### src/rtl/pe_ctrl_pkg.sv
// Shared PE-controller definitions: sequencer state encoding and default datapath widths.
package pe_ctrl_pkg;

   localparam int PE_DW    = 16;
   localparam int PE_ACC_W = 32;

   // Explicit encodings keep state values stable for existing array-level controllers.
   typedef enum logic [2:0] {
      IDLE   = 3'd0,
      LOAD   = 3'd1,
      MAC    = 3'd2,
      DRAIN  = 3'd3,
      RESULT = 3'd4
   } pe_state_e;

endpackage

### src/rtl/pe_dot_seq_if.sv
// Command, operand, PE-control and result signals of the dot-product sequencer.
interface pe_dot_seq_if #(
   parameter int DW    = 16,
   parameter int ACC_W = 32,
   parameter int LEN_W = 8
);
   logic             cmd_valid;
   logic             cmd_ready;
   logic [LEN_W-1:0] cmd_len;
   logic [ACC_W-1:0] cmd_bias;

   logic             op_valid;
   logic             op_ready;
   logic [DW-1:0]    op_a;
   logic [DW-1:0]    op_b;

   logic             pe_en;
   logic             pe_load_acc;
   logic [DW-1:0]    pe_a;
   logic [DW-1:0]    pe_b;
   logic [ACC_W-1:0] pe_psum;
   logic [ACC_W-1:0] pe_acc;

   logic             res_valid;
   logic             res_ready;
   logic [ACC_W-1:0] res_data;
   logic             busy;

   // Environment side: issues commands/operands, hosts the PE, consumes results.
   modport master (
      output cmd_valid, cmd_len, cmd_bias, op_valid, op_a, op_b, pe_acc, res_ready,
      input  cmd_ready, op_ready, pe_en, pe_load_acc, pe_a, pe_b, pe_psum,
             res_valid, res_data, busy
   );

   // Sequencer side.
   modport slave (
      input  cmd_valid, cmd_len, cmd_bias, op_valid, op_a, op_b, pe_acc, res_ready,
      output cmd_ready, op_ready, pe_en, pe_load_acc, pe_a, pe_b, pe_psum,
             res_valid, res_data, busy
   );

endinterface

### src/rtl/pe_dot_seq.sv
// Dot-product sequencer for one MAC PE: bias preload, one en per operand pair, drain, result.
// Optional PE_DOT_SEQ_STALL_CNT_EN adds a saturating operand-stall counter output.
module pe_dot_seq
   import pe_ctrl_pkg::*;
#(
   parameter int DW     = PE_DW,
   parameter int ACC_W  = PE_ACC_W,
   parameter int LEN_W  = 8,
   parameter int PE_LAT = 1
) (
   input  logic        clk,
   input  logic        rst,
   pe_dot_seq_if.slave bus
`ifdef PE_DOT_SEQ_STALL_CNT_EN
   ,
   output logic [15:0] stall_cnt
`endif
);

   localparam int DRN_W = (PE_LAT > 1) ? $clog2(PE_LAT) : 1;

   pe_state_e        state;
   logic [LEN_W-1:0] len_q;
   logic [ACC_W-1:0] bias_q;
   logic [LEN_W:0]   cnt;
   logic [LEN_W:0]   cnt_inc;
   logic [DRN_W-1:0] drain_cnt;
   logic             drain_last;
   logic [ACC_W-1:0] res_q;
   logic             cmd_fire;
   logic             mac_fire;

   // cmd_ready is masked by rst so the reset cycle never accepts a command.
   assign bus.cmd_ready   = (state == IDLE) && !rst;
   assign bus.op_ready    = (state == MAC);
   assign bus.pe_en       = (state == MAC) && bus.op_valid;
   assign bus.pe_load_acc = (state == LOAD);
   assign bus.pe_a        = bus.pe_en ? bus.op_a : DW'(0);
   assign bus.pe_b        = bus.pe_en ? bus.op_b : DW'(0);
   assign bus.pe_psum     = (state == LOAD) ? bias_q : '0;
   assign bus.res_valid   = (state == RESULT);
   assign bus.res_data    = res_q;
   assign bus.busy        = (state != IDLE);

   assign cmd_fire   = bus.cmd_valid && bus.cmd_ready;
   assign mac_fire   = bus.pe_en;
   assign cnt_inc    = cnt + (LEN_W + 1)'(1);
   assign drain_last = (drain_cnt == DRN_W'(PE_LAT - 1));

   always_ff @(posedge clk) begin
      if (rst) begin
         state     <= IDLE;
         len_q     <= '0;
         bias_q    <= '0;
         cnt       <= '0;
         drain_cnt <= '0;
         res_q     <= '0;
      end else begin
         case (state)
            IDLE: begin
               if (cmd_fire) begin
                  len_q  <= bus.cmd_len;
                  bias_q <= bus.cmd_bias;
                  cnt    <= '0;
                  state  <= LOAD;
               end
            end
            LOAD: begin
               drain_cnt <= '0;
               state     <= (len_q != '0) ? MAC : DRAIN;
            end
            MAC: begin
               if (mac_fire) begin
                  cnt <= cnt_inc;
                  if (cnt_inc == {1'b0, len_q}) state <= DRAIN;
               end
            end
            DRAIN: begin
               if (drain_last) begin
                  res_q <= bus.pe_acc;
                  state <= RESULT;
               end else begin
                  drain_cnt <= drain_cnt + DRN_W'(1);
               end
            end
            RESULT: begin
               if (bus.res_ready) state <= IDLE;
            end
            default: state <= IDLE;
         endcase
      end
   end

`ifdef PE_DOT_SEQ_STALL_CNT_EN
   always_ff @(posedge clk) begin
      if (rst || cmd_fire) begin
         stall_cnt <= '0;
      end else if ((state == MAC) && !bus.op_valid && (stall_cnt != '1)) begin
         stall_cnt <= stall_cnt + 16'd1;
      end
   end
`endif

endmodule
### src/flat_wrapper.sv
// flat-port wrapper written by rule: the top's interface ports become plain ports
module pe_dot_seq_flat import pe_ctrl_pkg::*;
#(
   parameter int DW     = PE_DW,
   parameter int ACC_W  = PE_ACC_W,
   parameter int LEN_W  = 8,
   parameter int PE_LAT = 1
)
  (clk, rst, bus_cmd_valid, bus_cmd_len, bus_cmd_bias, bus_op_valid, bus_op_a, bus_op_b, bus_pe_acc, bus_res_ready, bus_cmd_ready, bus_op_ready, bus_pe_en, bus_pe_load_acc, bus_pe_a, bus_pe_b, bus_pe_psum, bus_res_valid, bus_res_data, bus_busy);
  pe_dot_seq_if #(.DW(DW), .ACC_W(ACC_W), .LEN_W(LEN_W)) bus_i ();
  input  logic clk;
  input  logic rst;
  input wire logic [$bits(bus_i.cmd_valid)-1:0] bus_cmd_valid;
  input wire logic [$bits(bus_i.cmd_len)-1:0] bus_cmd_len;
  input wire logic [$bits(bus_i.cmd_bias)-1:0] bus_cmd_bias;
  input wire logic [$bits(bus_i.op_valid)-1:0] bus_op_valid;
  input wire logic [$bits(bus_i.op_a)-1:0] bus_op_a;
  input wire logic [$bits(bus_i.op_b)-1:0] bus_op_b;
  input wire logic [$bits(bus_i.pe_acc)-1:0] bus_pe_acc;
  input wire logic [$bits(bus_i.res_ready)-1:0] bus_res_ready;
  output wire logic [$bits(bus_i.cmd_ready)-1:0] bus_cmd_ready;
  output wire logic [$bits(bus_i.op_ready)-1:0] bus_op_ready;
  output wire logic [$bits(bus_i.pe_en)-1:0] bus_pe_en;
  output wire logic [$bits(bus_i.pe_load_acc)-1:0] bus_pe_load_acc;
  output wire logic [$bits(bus_i.pe_a)-1:0] bus_pe_a;
  output wire logic [$bits(bus_i.pe_b)-1:0] bus_pe_b;
  output wire logic [$bits(bus_i.pe_psum)-1:0] bus_pe_psum;
  output wire logic [$bits(bus_i.res_valid)-1:0] bus_res_valid;
  output wire logic [$bits(bus_i.res_data)-1:0] bus_res_data;
  output wire logic [$bits(bus_i.busy)-1:0] bus_busy;
  assign bus_i.cmd_valid = bus_cmd_valid;
  assign bus_i.cmd_len = bus_cmd_len;
  assign bus_i.cmd_bias = bus_cmd_bias;
  assign bus_i.op_valid = bus_op_valid;
  assign bus_i.op_a = bus_op_a;
  assign bus_i.op_b = bus_op_b;
  assign bus_i.pe_acc = bus_pe_acc;
  assign bus_i.res_ready = bus_res_ready;
  assign bus_cmd_ready = bus_i.cmd_ready;
  assign bus_op_ready = bus_i.op_ready;
  assign bus_pe_en = bus_i.pe_en;
  assign bus_pe_load_acc = bus_i.pe_load_acc;
  assign bus_pe_a = bus_i.pe_a;
  assign bus_pe_b = bus_i.pe_b;
  assign bus_pe_psum = bus_i.pe_psum;
  assign bus_res_valid = bus_i.res_valid;
  assign bus_res_data = bus_i.res_data;
  assign bus_busy = bus_i.busy;
  pe_dot_seq #(.DW(DW), .ACC_W(ACC_W), .LEN_W(LEN_W), .PE_LAT(PE_LAT)) u_core (.clk(clk), .rst(rst), .bus(bus_i));
endmodule
### config.mk
export PLATFORM = ihp-sg13g2
export DESIGN_NAME = pe_dot_seq_flat
export DESIGN_NICKNAME = d
export VERILOG_FILES = /design/src/rtl/pe_ctrl_pkg.sv /design/src/rtl/pe_dot_seq_if.sv /design/src/rtl/pe_dot_seq.sv /design/src/flat_wrapper.sv
export SDC_FILE = /design/constraint.sdc
export NUM_CORES = 1
export LEC_CHECK = 0
export ABC_AREA = 0
export BUFFER_PORTS_ARGS = -buffer_cell sg13g2_buf_2
export CAP_MARGIN = 15
export CORE_ASPECT_RATIO = 1.2
export CORE_MARGIN = 20
export CORE_UTILIZATION = 40
export DETAILED_ROUTE_END_ITERATION = 8
export GPL_TIMING_DRIVEN = 0
export PLACE_DENSITY = 0.78
export SLEW_MARGIN = 25
export SYNTH_ARGS = -nofsm -noshare
export SYNTH_HDL_FRONTEND = slang
export SYNTH_SLANG_ARGS = --single-unit
### constraint.sdc
create_clock -name clk -period 1.92 [get_ports clk]
set_input_delay 0.096 -clock clk [delete_from_list [all_inputs] [get_ports clk]]
set_output_delay 0.096 -clock clk [all_outputs]
set_load 0.02 [all_outputs]
== After elaboration in Yosys (flattened, before gate mapping) ==
Cells that the tools add are included.
Widths: inputs -> output; s select.

* Output and inout port bits: 102
* Word-level logic and storage cells: 47
* Bits of input ports: 109
* Bits in registers: 85

* Equality and inequality tests: 10
* Reductions and logical operators: 13
* Add/subtract/negate cells: 2
* Muxes and demuxes: 15
* Bitwise gates (word level): 1

{| class="wikitable"
|+ Operators by type and width
! kind !! count
|-
| $mux 16 || 2
|-
| $mux 32 || 1
|-
| $mux 9 || 2
|-
| $pmux 9 s2 || 1
|-
| $mux 3 || 5
|-
| $pmux 3 s5 || 1
|-
| $add 9x1->9 const B || 1
|-
| $eq 9x8->1 || 1
|-
| $reduce_bool 8->1 || 1
|-
| $eq 3x2->1 const B || 2
|-
| $ne 2x1->1 const B || 3
|-
| $reduce_and 5->1 || 1
|-
| $ne 2x2->1 const B || 2
|-
| $reduce_and 2->1 || 2
|-
| $reduce_bool 2->1 || 2
|-
| $eq 3x1->1 const B || 1
|-
| $eq 3x3->1 const B || 1
|-
| $logic_and 1x1->1 || 3
|-
| $logic_not 3->1 || 1
|-
| $reduce_and 3->1 || 1
|-
| $reduce_bool 3->1 || 1
|-
| $mux 1 || 2
|-
| $pmux 1 s2 || 1
|-
| $add 1x1->1 const B || 1
|-
| other kinds (2) || 2
|}

== Logic depth before layout (Yosys ltp) ==
* Depth in word-level cells: 5
* Gate-level depth with buffers: 9
* Mapped depth without buffers: 7

== Least setup slack after synthesis ==
OpenSTA, ideal clock, no wires.

* Kind: register to register
* Start: register u_core.state[2]
* End: register u_core.cnt[5]
* Setup time: 0.124 ns
* Arrival time: 1.111 ns
* Data required time: 1.796 ns
* Stages on the path, launching flop included: 10
* Path buffers: 3
* Period minus slack after synthesis: 1.235 ns
* Setup slack: 0.685 ns
* Cells stage by stage: dfrbpq_1 -> buf_4 -> nor4_2 -> and2_1 -> buf_2 -> o21ai_1 -> buf_2 -> a21o_1 -> a21oi_1 -> nor2_1

* Word-level cells in the longest chain between the ends: 5
* Elaborated cells between the ends (all ways): 10
* Classes of those cells: eq/ne (3); mux (1); reduce/logical (6)

{| class="wikitable"
|+ Ends and longest elaborated chain
! item !! line !! source
|-
| start: declaration || pe_dot_seq.sv:22 || <nowiki>pe_state_e state;</nowiki>
|-
| start signal: assignment || pe_dot_seq.sv:70 || <nowiki>state <= (len_q != '0) ? MAC : DRAIN;</nowiki>
|-
| $logic_not 3->1 || pe_dot_seq.sv:34 || <nowiki>assign bus.cmd_ready = (state == IDLE) && !rst;</nowiki>
|-
| $logic_and 1x1->1 || pe_dot_seq.sv:34 ||
|-
| named net bus_cmd_ready || flat_wrapper.sv:21 || <nowiki>output wire logic [$bits(bus_i.cmd_ready)-1:0] bus_cmd_ready;</nowiki>
|-
| $logic_and 1x1->1 || pe_dot_seq.sv:45 || <nowiki>assign cmd_fire = bus.cmd_valid && bus.cmd_ready;</nowiki>
|-
| $ne 2x1->1 (no line) || - ||
|-
| $reduce_and 3->1 (no line) || - ||
|-
| end signal: assignment || pe_dot_seq.sv:74 || <nowiki>cnt <= cnt_inc;</nowiki>
|-
| end: declaration || pe_dot_seq.sv:25 || <nowiki>logic [LEN_W:0] cnt;</nowiki>
|}

The timed path passes the listed nets, and every way through them passes these cells.
A chain may end at the register's enable or synchronous reset.

== Worst setup path after layout ==
* Start: register u_core.state[0]
* End: output bus_pe_a[13]

* Word-level cells in the longest chain between the ends: 3

{| class="wikitable"
|+ Ends and longest elaborated chain
! item !! line !! source
|-
| $eq 3x2->1 || pe_dot_seq.sv:36 || <nowiki>assign bus.pe_en = (state == MAC) && bus.op_valid;</nowiki>
|-
| $logic_and 1x1->1 || pe_dot_seq.sv:36 ||
|-
| $mux 16 || pe_dot_seq.sv:38 || <nowiki>assign bus.pe_a = bus.pe_en ? bus.op_a : DW'(0);</nowiki>
|-
| end: declaration || flat_wrapper.sv:25 || <nowiki>output wire logic [$bits(bus_i.pe_a)-1:0] bus_pe_a;</nowiki>
|}

Every way passes these cells.

==> results.ini <==
[outcome]
status=finished, violations left
violations=max-fanout violations

[global_route]
grt_pass1_wl_mm=34.8
grt_pass1_vias=4854
antenna_found_initial=0
grt_max_degree=17
gr-usage-all-layers=0.0935
grt_overflow=0

[final_layout]
fin_area_um2=12800
nets=1050
drive_above_1_share=0.263
n_antenna_cell=0
syn2layout_area_growth_pct=59.9

[placement]
gp_congestion=0.586
io_buffers=209
place_area_um2=10700
dp_hpwl_mm=16.8
pre_cts_slack_ns=0.323

[clock_network]
clkTransAtPathRegs_ns=0.03
clock_latency_ns=0.29
numCtsBuffers=17
cts-root-buf=buf_8
cts_tree=built
htree_levels=4
cts_buffer_depth=2
cts_sinks=84

[floorplanning]
die_w_um=169
core_um2=19500
num_rows=40
io_pins=211
initial_utilization=0.411
taps=0
dieArea_um2=32900
die_y_um=195

[synth]
synth-seq-area-share=0.515
synth.top_cells.by_count=147 x nand2_1, 84 x dfrbpq_1, 72 x and2_1, 48 x a21oi_1, 48 x o21ai_1
yosysTopAreaCellShare=0.515
synth.most_common_cell=nand2_1
synthTopCellsByArea=dfrbpq_1 52%, nand2_1 13%, and2_1 8.2%
netlist_instances=519
synth_seq_cells=84
avgSynthCellArea_um2=15.4
yosys.area.top_type=dfrbpq_1
ys.flop_type=dfrbpq_1
yosysUniqueCellTypes=34
yosys_warnings=1
synth.cell_area_um2=7990

[timing]
fin_crit_ns=1.75
rsz0062_at_grt=false
finalSetupViolations=0
worst_slew_pin_slew_ns=0.391
slew_viol_final=0
fin_crit_sh=0.912
drv_fanout=1
finClkSkew_ns=0.00391
setup_ws_ns=0.169
tns_ns=0
relSlewSlack=0.844
clock.fmax_ghz=0.571
finalHoldViolations=0

[drt]
num_vias=4771
vias_per_cell=5.02
wl_per_cell_um=24.2
drt-initial-drc-count=203
wl_mm=23.0
detail_route.first_pass.iterations=4
ant_nets=0
drc_errors=0

[setup_path]
cp.arrival_ns=1.66
critPathRequiredTime_ns=1.82
worstPathMaxFanout=8
crit_path_end_kind=primary output
rrSetupSlack_ns=0.35
path_cells=buf_4 -> nor2_1 -> and2_1 -> nand2_2 -> inv_2 -> buf_4 -> buf_2 -> buf_2 -> buf_2 -> and2_1 -> buf_2
slowest_delay_ns=0.17
worst_path_max_delay_cell=dfrbpq_1
setup.worst_path.class=reg -> out
cp-start-kind=register
critPathMostFrequentCell=buf_2

[power]
p_per_area_nw_per_um2=449
leakagePower_nw=516
vdd.ir_drop.worst_v=0.00495

[worst_hold_path]
hold_path.class=in -> reg

[flow_run]
cap_violations=0

[flip-flops by register name, indices dropped and copies added (netlist names)]
signal               flops
u_core.bias_q           32
u_core.state             3
u_core.bus.res_data     32
u_core.len_q             8
u_core.cnt               9
[path summary, 6_finish.rpt]
path,start,to,cells after the start
hold / removal,bus_res_ready,u_core.state[2]$_SDFFE_PP0P_,3
setup / recovery,u_core.state[0]$_SDFFE_PP0P_,bus_pe_a[13],11
setup reg to reg,u_core.cnt[1]$_SDFFE_PP0P_,u_core.state[0]$_SDFFE_PP0P_,9
hold reg to reg,u_core.bias_q[4]$_SDFFE_PP0P_,u_core.bias_q[4]$_SDFFE_PP0P_,2
[where the power goes]
part           switching (mW)  internal, mW
sequential             0.0728          2.67
combinational           0.651         0.503
clock                   0.580          1.26
total                    1.30          4.44
[area by class of cell]
type	count	area, um^2
Buffer	47	479
Clock buffer	17	749
Clock inverter	12	65.3
Fill cell	984	6680
Inverter	6	34.5
Multi-Input combinational cell	381	3350
Sequential cell	84	4120
Tie cell	84	610
Timing Repair Buffer	320	3370
[metrics by stage]
step	total power [mW]	std cells	utilization	hold WS [ns]
final	5.74	951	0.657	0.0189
after global routing	5.95	951	0.657	0.0355
after CTS	5.74	946	0.654	0.0124
after detailed placement	3.79	845	0.552	0.254
after global placement	3.72	811	0.539	0.256
after floorplan	3.36	602	-	0.192
[critical path, delay by kind of cell, from the launching register on]
kind / cells / cell delay, ns
flip-flops: 1 / 0.17
AND/OR/NAND/NOR: 4 / 0.48
buffers and inverters: 7 / 0.71
[per-layer routing]
metal,vias to the layer above,GRT usage,wire length [um]
Metal5,-,0,0
Metal4,0,0.00123,695
Metal3,101,0.131,9110
Metal2,2152,0.256,13200
Metal1,2518,-,-
[cells by family after synthesis]
group           Yosys count  synth area share
mux                       2           0.00704
compound gates          101             0.117
buf+inv                  53            0.0643
simple gates            270             0.281
other cells               1          0.000909
flops                    84             0.515
xor+xnor                  8            0.0145
[what timing repair did]
action                                 in CTS  in global routing
endpoints found under the hold margin      72                  1
resized for setup                           0                  2
setup endpoints to repair                   0                  8
setup buffers                               0                  4
hold buffers                               72                  1
[cells in the final DEF (no fill, tap or decap)]
cell / count
nor4_1: 2
a21oi_1: 48
a221oi_1: 2
and2_1: 72
xor2_1: 4
nor3_2: 2
nand3_1: 2
a21o_1: 2
nor3_1: 7
dlygate4sd3_1: 73
mux4_1: 1
nand2b_1: 3
buf_1: 67
a22oi_1: 1
buf_4: 4
buf_8: 7
or2_1: 1
nor4_2: 1
tiehi: 84
dfrbpq_1: 84
mux2_1: 1
and3_2: 1
inv_1: 17
nand3b_1: 6
nor2_1: 13
o21ai_1: 48
nor2b_1: 4
inv_2: 1
buf_16: 16
nand2_1: 147
nand2_2: 1
or4_1: 1
xnor2_1: 4
nand4_1: 3
buf_2: 217
and3_1: 4
Note: power is estimated with default switching activity, not from simulation.
